`src/rtl/debounce_pulse.sv`:
```
// Debounces a raw asynchronous input into an accepted level with one-cycle
// rise/fall pulses, for feeding a sticky set/clear event latch.
module debounce_pulse #(
  parameter int SYNC_STAGES   = 2,
  parameter int STABLE_CYCLES = 1000,
  parameter int CNT_W         = 16
) (
  input  logic clk,
  input  logic rst,
  input  logic din,
  input  logic en,
  output logic q_level,
  output logic rise_pulse,
  output logic fall_pulse,
  output logic busy
);

  localparam logic [1:0] IDLE_LO = 2'd0;
  localparam logic [1:0] CHK_HI  = 2'd1;
  localparam logic [1:0] IDLE_HI = 2'd2;
  localparam logic [1:0] CHK_LO  = 2'd3;

  localparam logic [CNT_W-1:0] CNT_ONE  = CNT_W'(1);
  localparam logic [CNT_W-1:0] CNT_LAST = CNT_W'(STABLE_CYCLES - 1);

  logic [SYNC_STAGES-1:0] sync_q, sync_d;
  logic [1:0]             state_q, state_d;
  logic [CNT_W-1:0]       cnt_q, cnt_d;
  logic                   q_level_q, q_level_d;
  logic                   rise_q, rise_d;
  logic                   fall_q, fall_d;
  logic                   s;

  // Bit 0 is the first synchroniser stage; only this chain sees din.
  assign sync_d = {sync_q[SYNC_STAGES-2:0], din};
  assign s      = sync_q[SYNC_STAGES-1];

  always_comb begin
    state_d   = state_q;
    cnt_d     = '0;
    q_level_d = q_level_q;
    rise_d    = 1'b0;
    fall_d    = 1'b0;
    if (!en) begin
      // Disabled: park in the idle state of the accepted level, no pulses.
      state_d = q_level_q ? IDLE_HI : IDLE_LO;
    end else begin
      case (state_q)
        IDLE_LO: begin
          if (s) begin
            state_d = CHK_HI;
            cnt_d   = CNT_ONE;
          end
        end
        CHK_HI: begin
          if (!s) begin
            state_d = IDLE_LO;
          end else if (cnt_q == CNT_LAST) begin
            state_d   = IDLE_HI;
            q_level_d = 1'b1;
            rise_d    = 1'b1;
          end else begin
            cnt_d = cnt_q + CNT_ONE;
          end
        end
        IDLE_HI: begin
          if (!s) begin
            state_d = CHK_LO;
            cnt_d   = CNT_ONE;
          end
        end
        CHK_LO: begin
          if (s) begin
            state_d = IDLE_HI;
          end else if (cnt_q == CNT_LAST) begin
            state_d   = IDLE_LO;
            q_level_d = 1'b0;
            fall_d    = 1'b1;
          end else begin
            cnt_d = cnt_q + CNT_ONE;
          end
        end
        default: state_d = IDLE_LO;
      endcase
    end
  end

  always_ff @(posedge clk) begin
    if (!rst) begin
      sync_q    <= '0;
      state_q   <= IDLE_LO;
      cnt_q     <= '0;
      q_level_q <= 1'b0;
      rise_q    <= 1'b0;
      fall_q    <= 1'b0;
    end else begin
      sync_q    <= sync_d;
      state_q   <= state_d;
      cnt_q     <= cnt_d;
      q_level_q <= q_level_d;
      rise_q    <= rise_d;
      fall_q    <= fall_d;
    end
  end

  assign q_level    = q_level_q;
  assign rise_pulse = rise_q;
  assign fall_pulse = fall_q;
  assign busy       = (state_q == CHK_HI) || (state_q == CHK_LO);

endmodule

```
`config.mk`:
```
export PLATFORM = asap7
export DESIGN_NAME = debounce_pulse
export DESIGN_NICKNAME = d
export VERILOG_FILES = /design/src/rtl/debounce_pulse.sv
export SDC_FILE = /design/constraint.sdc
export NUM_CORES = 1
export LEC_CHECK = 0
export BUFFER_PORTS_ARGS = -buffer_cell BUFx2_ASAP7_75t_R
export CAP_MARGIN = 20
export CORE_MARGIN = 1.2
export CORE_UTILIZATION = 45
export CORNER = TC
export DETAILED_ROUTE_END_ITERATION = 6
export SLEW_MARGIN = 20
export SYNTH_ARGS = -nofsm -noshare
export SYNTH_HDL_FRONTEND = slang
export SYNTH_SLANG_ARGS = --single-unit
```
`constraint.sdc`:
```
# times in ps, capacitances in fF
create_clock -name clk -period 325 [get_ports clk]
set_clock_uncertainty 15 [all_clocks]
set_input_delay 65 -clock clk [delete_from_list [all_inputs] [get_ports clk]]
set_output_delay 65 -clock clk [all_outputs]
set_load 2 [all_outputs]
```
# --- Yosys cells after proc, flatten, opt, wreduce, memory -nomap -nowiden ---
# Cells that the tools add are included.
op_classes:
  add_sub_neg: 1
  n_eq_ne: 12
  n_mux: 21
  n_bitwise: 3
  n_reduce_logical: 8
ops:
  columns: ["cell", "n"]
  rows:
  - ["$pmux 16 s4", 1]
  - ["$mux 16", 3]
  - ["$add 16x1->16 const B", 1]
  - ["$eq 16x10->1 const B", 1]
  - ["$mux 2", 8]
  - ["$ne 2x2->1 const B", 4]
  - ["$ne 4x4->1 const B", 2]
  - ["$pmux 2 s4", 1]
  - ["$reduce_and 4->1", 2]
  - ["$mux 1", 7]
  - ["$ne 3x3->1 const B", 2]
  - ["$reduce_and 6->1", 1]
  - ["$eq 2x2->1 const B", 2]
  - ["$reduce_or 4->1", 1]
  - ["$not 1->1", 3]
  - ["$eq 2x1->1 const B", 1]
  - ["$logic_not 2->1", 1]
  - ["$pmux 1 s2", 1]
  - ["$reduce_and 2->1", 1]
  - ["$reduce_bool 2->1", 1]
  - ["$logic_or 1x1->1", 1]
word_totals:
  ff_bits: 23
  inputBits: 4
  output_inout_bits: 4
  wordCells: 51

# --- Depth between registers and ports, before layout ---
# Gate-level depths: netlist of run 1.
depth:
  word_depth: 5
  depth_mapped: 7
  ltp_nobuf: 5

# --- Worst setup path before layout of run 1 ---
# No wires, ideal clock.
synth_timing:
  kind: "reg2reg"
  startpoint: "reg cnt_q[1]"
  endpoint: "reg cnt_q[11]"
  arrival_time_ps: 266.1
  required_ps: 289.8
  slack_ps: 23.8
  stages_incl_launch_ff: 7
  n_path_buf: 1
  cell_sequence: "DFFHQNx1 -> OR5x1 -> OR2x2 -> BUFx6f -> OR5x1 -> NAND2x1 -> OA211x2"
synth_between:
  elab_chain_cells: 4
  word_cells_on_any_way: 6
synth_rtl:
  columns: ["item", "line_no", "source"]
  rows:
  - ["from (decl)", "28", "logic [CNT_W-1:0] cnt_q, cnt_d;"]
  - ["from (signal assigned)", "99", "cnt_q <= cnt_d;"]
  - ["$add 16x1->16 or $eq 16x10->1 (tied branches)", null, null]
  - ["$mux 16 *", "58, 75", null]
  - ["$mux 16 (on tied branches)", "73, 56", null]
  - ["$pmux 16 s4 *", "48", "case (state_q)"]
# Mark *: on every way between the ends. The rest lies on a longest branch, timed or not.
# A chain may end at the register's enable or synchronous reset.

# --- Final worst setup path of run 1 ---
layout_timing:
  startpoint: "reg cnt_q[2]"
  endpoint: "reg cnt_q[11]"
# The elaborated chain is that of the path after synthesis.

==> results by group, run 1 <==
Power and ir drop
  • Int Power: 0.09958 mW
  • Clock network power share: 28.6%
  • P_sw: 0.02885 mW
  • Peak supply drop: 4.440 mV
  • Sequential share of power: 66.3%
  • Cell area power density: 7634 mW/mm^2
  • Leakage: 14.42 nW
  • Tot Pwr: 0.1284 mW
  • Comb power frac: 5.0%
  • Sw Share: 22.46%

Cells and area
  • Most common cell after layout, fill and taps aside: DFFHQNx1
  • Multi-input logic area: 7.275 um^2
  • Antenna diode count: 0
  • Fillcell total: 161
  • Area growth from synthesis to layout: 13.36%
  • Register Area: 6.707 um^2
  • Final nets: 123
  • Design Area, Final: 16.83 um^2
  • Layout Cells excl Fill: 158
  • Final Core Density: 54.95%
  • Layout cell share with drive strength beyond 1: 28.81%
  • Commonest cells after routing, fill and taps aside: DFFHQNx1 (23), AND3x1 (15), BUFx2 (11)

Clocking
  • Clock Path Buffers: 2
  • CTS root buf: BUFx2
  • CTS buffer count: 3
  • TritonCTS clock tree: built
  • Clock Pin Slew Worst Setup and Hold Paths: 37 ps
  • Htree depth: 1
  • CTS Hold Bufs: 0
  • Post-CTS Setup Inserts: 0
  • Post-CTS sizing: 0
  • CTS Sinks: 23
  • Clk Latency, worst-skew pair: 47 ps

Routing
  • Routed Antenna Nets: 0
  • Post-Route WL: 207 um
  • DR iter-0 viols: 40
  • DR WL/cell: 1.310 um
  • DRC violations left: 0
  • Detailed-route via count: 914
  • Vias per inst: 5.785
  • Pre-antenna DRT Iters: 2

Global route
  • Grt ovf: 0
  • Vias in the first global route: 883
  • Largest net degree at the start of global routing: 16
  • GR M2 Demand/Resource: 9.584%
  • GR Layer Usage M3: 7.545%
  • Overall track demand over capacity in global routing: 4.015%
  • Grt M4 use: 1.220%
  • First-pass GRT wire length: 357 um
  • Grt peak-use layer: M2

STA
  • Slew @ Worst Pin: 49.28 ps
  • Final setup fails: 0
  • Final period util: 92.60%
  • RSZ-0062 raised after global routing: no
  • Hold WS: 14.15 ps
  • Max Slew Vio Count: 0
  • Slew headroom: 84.60%
  • Fin crit period: 301.0 ps
  • F_max: 3323 MHz
  • Fin Setup TNS: 0 ps
  • Final worst slack: 24.05 ps
  • Final Hold Fails: 0

Yosys
  • Post-Syn Instances: 106
  • Count of warnings emitted by yosys: 1
  • Post-Synthesis Cell Area: 14.84 um^2
  • Register bit total from synthesis: 23
  • Yosys cell types: 21
  • Post-synthesis sequential area ratio: 45.19%
  • Syn_nets: 110
  • Avg Inst Size Synth: 0.1400 um^2

Worst hold path
  • Hold Crit Endpoint: sync_q[0]
  • Hold path startpoint: din
  • Hold path depth: 2
  • Worst min path class: primary input to flip-flop

Setup path
  • Crit Path Class: flip-flop to flip-flop
  • Reg-to-Reg End: cnt_q[11]
  • Worst setup EP type: flip-flop
  • Worst Setup Start Kind: flip-flop
  • Critical path data required time: 350 ps
  • Crit path arrival time: 326 ps
  • Reg2reg setup slack: 24 ps
  • Reg2Reg Launch Point: cnt_q[2]
  • Reg2Reg Depth: 5
  • Largest fanout on the critical path: 8

Placed design
  • IO Port Bufs: 7
  • Placed cell area: 16.53 um^2
  • Dpl hpwl: 162.1 um
  • Placement Setup Slack: 24.14 ps
  • Gpl congestion: 0.4572
  • Placed Cells: 154

Status
  • Status: complete, no violations

Floorplan
  • Die X: 8.143 um
  • Initial Utilization: 48.47%
  • Height of the die: 8.143 um
  • Core box area: 30.62 um^2
  • Die area: 66.31 um^2
  • Row count: 20
  • Boundary pin count: 8

Job
  • Maxcap violations: 0
-- critical path, cell delays in order (launching register included) --
cell      delay [ps]
DFFHQNx1          72
OR5x1             65
OR2x2             43
OR5x1             57
NAND2x1           14
OA211x2           28
-- worst max path at each step --
stage | slack [ps] | from | to | cells past startpoint
finish | 24 | cnt_q[2] | cnt_q[11] | 5
CTS | 25 | cnt_q[2] | cnt_q[11] | 5
detailed placement | 24 | cnt_q[2] | cnt_q[11] | 5
global route | 19 | cnt_q[2] | cnt_q[11] | 5
global placement | 28 | cnt_q[2] | cnt_q[11] | 5
floorplan | 24 | cnt_q[1] | cnt_q[11] | 6
-- kinds of logic after synthesis --
kind of cell	count (synthesis)	synth area share [%]
AOI/OAI and AO/OA	10	8.055
xor gates and xnor gates	5	5.403
buffers and inverters	13	5.796
DFF	23	45.19
and+or+nand+nor	55	35.56
-- layout make-up --
class                   instances  area share [%]
inverters                       8           2.080
repair buffers                 13           6.153
flip-flops and latches         23           39.86
clock buffers                   4           1.733
well taps                      40           6.932
multi-input cells              70           43.24
-- cell usage after synthesis, drive strengths merged --
| cell | instances | area share (%) |
|---|---|---|
| OR5 | 3 | 2.4 |
| AOI221 | 1 | 1.4 |
| INV | 8 | 2.4 |
| AO21 | 2 | 1.2 |
| NAND3 | 1 | 1.1 |
| OR3 | 3 | 1.8 |
| OA211 | 2 | 1.6 |
| AND2 | 5 | 2.9 |
| NOR2 | 2 | 1.2 |
| DFFHQN | 23 | 45 |
| BUF | 5 | 3.4 |
| XOR2 | 5 | 5.4 |
| AND4 | 4 | 2.8 |
| OR4 | 3 | 2.1 |
| NOR3 | 2 | 2.2 |
| NAND2 | 10 | 5.9 |
| AND3 | 15 | 8.8 |
| OAI21 | 5 | 3.9 |
| OR2 | 5 | 2.9 |
| AND5 | 2 | 1.6 |
-- sequential cells by signal, indices dropped and copies added (netlist names) --
register and count:
cnt_q 16, q_level 1, state_q 2, sync_q 2, fall_pulse 1, rise_pulse 1
-- power groups by stage --
stage / logic, mW / clock network, mW / registers (mW)
after detailed placement: 0.00651 / 0 / 0.0890
after global routing: 0.00691 / 0.0403 / 0.0852
after floorplan: 0.00532 / 0 / 0.0888
final: 0.00645 / 0.0368 / 0.0852
after CTS: 0.00652 / 0.0379 / 0.0852
after global placement: 0.00648 / 0 / 0.0890
-- routing by layer --
metal / routed length (um) / share of wire [%]
M7: 0 / 0
M6: 0 / 0
M5: 6 / 2.9
M4: 11 / 5.3
M3: 94 / 45
M2: 93 / 45
Note: power is estimated with default switching activity, not from simulation.
==> run 2, diff against run 1 <==
--- a/config.mk
+++ b/config.mk
@@ -11,6 +11,7 @@
 export CORE_UTILIZATION = 45
 export CORNER = TC
 export DETAILED_ROUTE_END_ITERATION = 6
+export MAX_ROUTING_LAYER = M5
 export SLEW_MARGIN = 20
 export SYNTH_ARGS = -nofsm -noshare
 export SYNTH_HDL_FRONTEND = slang
==> results by group, run 2 (synthesized netlist as in run 1, its figures left out) <==
Global route
  • First-pass GRT wire length: 359 um
  • Grt ovf: 0
  • Largest net degree at the start of global routing: 16
  • Vias in the first global route: 881
  • Overall track demand over capacity in global routing: 5.227%

Clocking
  • CTS Hold Bufs: 0
  • Clock Path Buffers: 2
  • CTS buffer count: 3
  • TritonCTS clock tree: built
  • Post-CTS Setup Inserts: 0
  • Htree depth: 1
  • CTS root buf: BUFx2
  • Clk Latency, worst-skew pair: 47 ps
  • Clock Pin Slew Worst Setup and Hold Paths: 38 ps
  • Post-CTS sizing: 0
  • CTS Sinks: 23

Cells and area
  • Biggest regs: cnt_q x16, state_q x2, sync_q x2
  • Most common cell after layout, fill and taps aside: DFFHQNx1
  • Largest Register: cnt_q
  • Fillcell total: 161
  • Design Area, Final: 16.83 um^2
  • Layout cell share with drive strength beyond 1: 28.81%
  • Final nets: 123
  • Antenna diode count: 0
  • Final Core Density: 54.95%
  • Commonest cells after routing, fill and taps aside: DFFHQNx1 (23), AND3x1 (15), BUFx2 (11)
  • Max FFs per register: 16
  • Area growth from synthesis to layout: 13.36%

Floorplan
  • Height of the die: 8.143 um
  • Initial Utilization: 48.47%
  • Core box area: 30.62 um^2
  • Boundary pin count: 8
  • Die X: 8.143 um
  • Die area: 66.31 um^2
  • Row count: 20

Routing
  • Wl on M2: 96 um
  • DR WL/cell: 1.304 um
  • Vias per inst: 5.709
  • Detailed-route via count: 902
  • Pre-antenna DRT Iters: 3
  • DRC violations left: 0
  • M4 WL: 9 um
  • DR iter-0 viols: 29
  • Routed Antenna Nets: 0
  • M3 Wirelength: 95 um
  • Post-Route WL: 206 um

STA
  • F_max: 3326 MHz
  • Final Hold Fails: 0
  • Slew headroom: 84.65%
  • Max Slew Vio Count: 0
  • Final period util: 92.50%
  • Fin crit period: 300.6 ps
  • Fin Setup TNS: 0 ps
  • Hold WS: 14.40 ps
  • RSZ-0062 raised after global routing: no
  • Slew @ Worst Pin: 49.13 ps
  • Final setup fails: 0

Worst hold path
  • Worst min path class: primary input to flip-flop

Setup path
  • Largest fanout on the critical path: 8
  • Crit Path Class: flip-flop to flip-flop
  • Crit path arrival time: 326 ps
  • Worst Setup Start Kind: flip-flop
  • Worst setup EP type: flip-flop
  • Critical path data required time: 350 ps

Status
  • Status: complete, no violations

Power and ir drop
  • Peak supply drop: 4.441 mV
  • Cell area power density: 7637 mW/mm^2
  • Leakage: 14.42 nW

Placed design
  • Gpl congestion: 0.4752
  • Placed cell area: 16.53 um^2
  • Dpl hpwl: 162.1 um
  • IO Port Bufs: 7

Job
  • Maxcap violations: 0
## run 2: cell counts in the layout (fill, tap and decap cells not counted)
Identical to the previous run, type by type.
## run 2: final timing paths
path / from / to / slack [ps] / cells past startpoint
setup / recovery: cnt_q[2] / cnt_q[11] / 24 / 5
hold / removal: din / sync_q[0] / 14 / 2
setup reg to reg: cnt_q[2] / cnt_q[11] / 24 / 5
hold reg to reg: sync_q[0] / sync_q[1] / 36 / 1
## run 2: where the power goes
part | leakage (nW) | switching [mW] | total (mW) | internal, mW
clock | 0.273 | 0.0242 | 0.0368 | 0.0126
sequential | 5.06 | 0.00114 | 0.0852 | 0.0840
combinational | 9.09 | 0.00353 | 0.00647 | 0.00292
## run 2: worst max-delay path, cell delays in order, from the launching register on
cell and delay [ps]:
DFFHQNx1 72, OR5x1 65, OR2x2 43, OR5x1 56
NAND2x1 14, OA211x2 28
## run 2: cell type report
cell class	instances	area, um^2	share of cell area (%)
Timing Repair Buffer	13	1.035	6.153
Clock buffer	4	0.2916	1.733
Tap cell	40	1.166	6.932
Sequential cell	23	6.707	39.86
Inverter	8	0.3499	2.080
Multi-Input combinational cell	70	7.275	43.24
## run 2: per-stage QoR
stage               worst slack, ps  std cells  power, mW
global placement              28.15        154    0.09550
finish                        24.36        158     0.1285
detailed placement            24.11        154    0.09555
CTS                           25.32        158     0.1296
floorplan                     23.75        106    0.09411
global route                  18.78        158     0.1324
## run 2: layer usage
metal | track usage [%] | vias up | share of wire [%]
M6 | - | 0 | 0
M4 | 1.098 | 8 | 4.4
M3 | 7.592 | 29 | 46
M1 | - | 392 | -
M5 | 1.187 | 0 | 2.4
M2 | 9.693 | 473 | 47
M7 | - | - | 0
==> run 3, diff against run 2 <==
--- a/config.mk
+++ b/config.mk
@@ -5,6 +5,7 @@
 export SDC_FILE = /design/constraint.sdc
 export NUM_CORES = 1
 export LEC_CHECK = 0
+export ABC_AREA = 1
 export BUFFER_PORTS_ARGS = -buffer_cell BUFx2_ASAP7_75t_R
 export CAP_MARGIN = 20
 export CORE_MARGIN = 1.2
==> results by group, run 3 <==
Routing
  • Post-Route WL: 270 um
  • Pre-antenna DRT Iters: 2
  • DR WL/cell: 1.317 um
  • Detailed-route via count: 1113
  • DR iter-0 viols: 22
  • Vias per inst: 5.429
  • DRC violations left: 0
  • Routed Antenna Nets: 0

Cells and area
  • Register Area: 6.707 um^2
  • Commonest cells after routing, fill and taps aside: NOR2x1 (23), DFFHQNx1 (23), INVx1 (21)
  • Multi-input logic area: 10.48 um^2
  • Layout cell share with drive strength beyond 1: 24.53%
  • Antenna diode count: 0
  • Biggest regs: cnt_q x16, state_q x2, sync_q x2
  • Final nets: 164
  • Largest Register: cnt_q
  • Max FFs per register: 16
  • Area growth from synthesis to layout: 9.213%
  • Layout Cells excl Fill: 205
  • Fillcell total: 206

Yosys
  • Post-Synthesis Cell Area: 18.84 um^2
  • Main synth FF type: DFFHQNx1
  • Xor/xnor share of the synthesized area: 1.703%
  • Area leader, netlist: DFFHQNx1
  • Count of warnings emitted by yosys: 1
  • FFs w/ async S/R, synth: 0%
  • Post-synthesis simple-gate area fraction: 41.49%
  • Largest family of logic cells by synthesized area: simple AND/OR/NAND/NOR gates
  • Register bit total from synthesis: 23
  • Post-synthesis sequential area ratio: 35.60%
  • Synth area leaders: DFFHQNx1 (36%), NOR2x1 (11%), NAND2x1 (7.0%)
  • Post-Syn Instances: 150
  • Syn_nets: 154
  • Adder-cell share of the synthesized area: 0%
  • Compound-Gate Fraction of Synth Area: 12.46%
  • Commonest cells in the synthesized netlist: DFFHQNx1 (23), NOR2x1 (23), INVx1 (21), NAND2x1 (15), AND2x2 (11)
  • Post-synth top area share: 35.60%
  • Yosys cell types: 25
  • Avg Inst Size Synth: 0.1256 um^2

Floorplan
  • Row count: 23
  • Boundary pin count: 8
  • Core box area: 39.91 um^2
  • Die area: 78.66 um^2
  • Height of the die: 8.869 um
  • Initial Utilization: 47.20%
  • Die X: 8.869 um

Clocking
  • CTS Sinks: 23
  • Post-CTS Setup Inserts: 0
  • Clock Pin Slew Worst Setup and Hold Paths: 38 ps
  • Clk Latency, worst-skew pair: 49 ps
  • CTS root buf: BUFx2
  • Htree depth: 1
  • Post-CTS sizing: 0
  • CTS buffer count: 3
  • CTS Hold Bufs: 0
  • Clock Path Buffers: 2
  • TritonCTS clock tree: built

Placed design
  • Placement Setup Slack: 48.48 ps
  • Dpl hpwl: 223.9 um
  • IO Port Bufs: 7
  • Gpl congestion: 0.5264
  • Placed Cells: 201

STA
  • Final worst slack: 44.07 ps
  • F_max: 3560 MHz
  • Fin crit period: 280.9 ps
  • Slew @ Worst Pin: 73.15 ps
  • RSZ-0062 raised after global routing: no
  • Fin Setup TNS: 0 ps
  • Final period util: 86.44%
  • Final Hold Fails: 0
  • Max Slew Vio Count: 0
  • Slew headroom: 77.14%
  • Final setup fails: 0

Setup path
  • Worst-path cell chain: NAND3x1, INVx2, NAND2x1, NOR2x2, NAND2x2, NAND2x2, NOR2x1, AND2x2
  • Reg2Reg Depth: 8
  • Critical path data required time: 348 ps
  • Reg2Reg Launch Point: cnt_q[11]
  • Slowest cell on crit path: DFFHQNx1
  • Reg-to-Reg End: cnt_q[14]
  • Most common cell on crit path: NAND2x2
  • Reg2reg setup slack: 44 ps
  • Worst Setup Start Kind: flip-flop
  • Largest fanout on the critical path: 11
  • Worst setup EP type: flip-flop
  • Crit path arrival time: 304 ps
  • Slowest cell delay on critical path: 76 ps
  • Crit Path Class: flip-flop to flip-flop

Worst hold path
  • Hold path depth: 2
  • Worst min path class: primary input to flip-flop
  • Hold Crit Endpoint: sync_q[0]
  • Hold path startpoint: din

Power and ir drop
  • Peak supply drop: 1.703 mV
  • Cell area power density: 6145 mW/mm^2
  • Leakage: 16.35 nW
  • Tot Pwr: 0.1264 mW

Status
  • Status: complete, no violations

Global route
  • GR M2 Demand/Resource: 11.46%
  • Vias in the first global route: 1083
  • Grt M4 use: 1.838%
  • First-pass GRT wire length: 474 um
  • Overall track demand over capacity in global routing: 6.139%
  • Largest net degree at the start of global routing: 13
  • Grt peak-use layer: M2
  • Grt ovf: 0
  • GR Layer Usage M3: 8.134%

Job
  • Maxcap violations: 0
[run 3: changes by cell type after synthesis, sizes merged, moves of 3 or more]
cell / delta
NOR2: +23
AND3: -12
NOR3: +3
OR2: -5
XOR2: -4
AOI21: +5
OR5: -3
OR4: -3
BUF: -3
NAND2: +10
INV: +18
AND2: +6
[run 3: cell families (layout without fill, tap and decap cells)]
kind of cell | count (synthesis) | after routing
xor gates and xnor gates | 2 | 2
AOI/OAI and AO/OA | 20 | 20
DFF | 23 | 23
buffers and inverters | 28 | 37
and+or+nand+nor | 77 | 77
[run 3: per-layer routing]
layer	vias up	routed length, um
M7	-	0
M6	0	0
M5	0	9
M4	11	13
M3	25	123
M2	587	124
M1	490	-
[run 3: power by group]
group,switching [mW],internal [mW]
sequential,0.000628,0.0836
clock,0.0244,0.0126
combinational,0.00289,0.00236
[run 3: layout make-up]
type	count	area share, %
clock buffers	4	1.417
repair buffers	7	2.481
inverters	26	6.024
multi-input cells	99	50.96
flip-flops and latches	23	32.60
well taps	46	6.520
[run 3: worst max-delay path, delay by kind of cell, from the launching register on]
kind          cells  cell delay (ps)
buf+inv           1               11
simple gates      7              165
flops             1               76
[run 3: stage by stage]
step / utilization, % / hold WS, ps / cell area (um^2)
after floorplan: - / 33.19 / 18.84
after global placement: 50.82 / 33.93 / 20.28
after detailed placement: 50.82 / 34.78 / 20.28
after CTS: 51.55 / 12.27 / 20.57
after global routing: 51.55 / 9.415 / 20.57
final: 51.55 / 12.97 / 20.57
[run 3: worst max-delay path by stage]
stage | to | startpoint | slack (ps)
4_1_cts | cnt_q[14] | cnt_q[7] | 45
3_3_place_gp | cnt_q[14] | cnt_q[7] | 52
2_1_floorplan | cnt_q[9] | cnt_q[11] | 71
6_report | cnt_q[14] | cnt_q[11] | 44
5_1_grt | cnt_q[14] | cnt_q[7] | 30
3_5_place_dp | cnt_q[14] | cnt_q[7] | 48
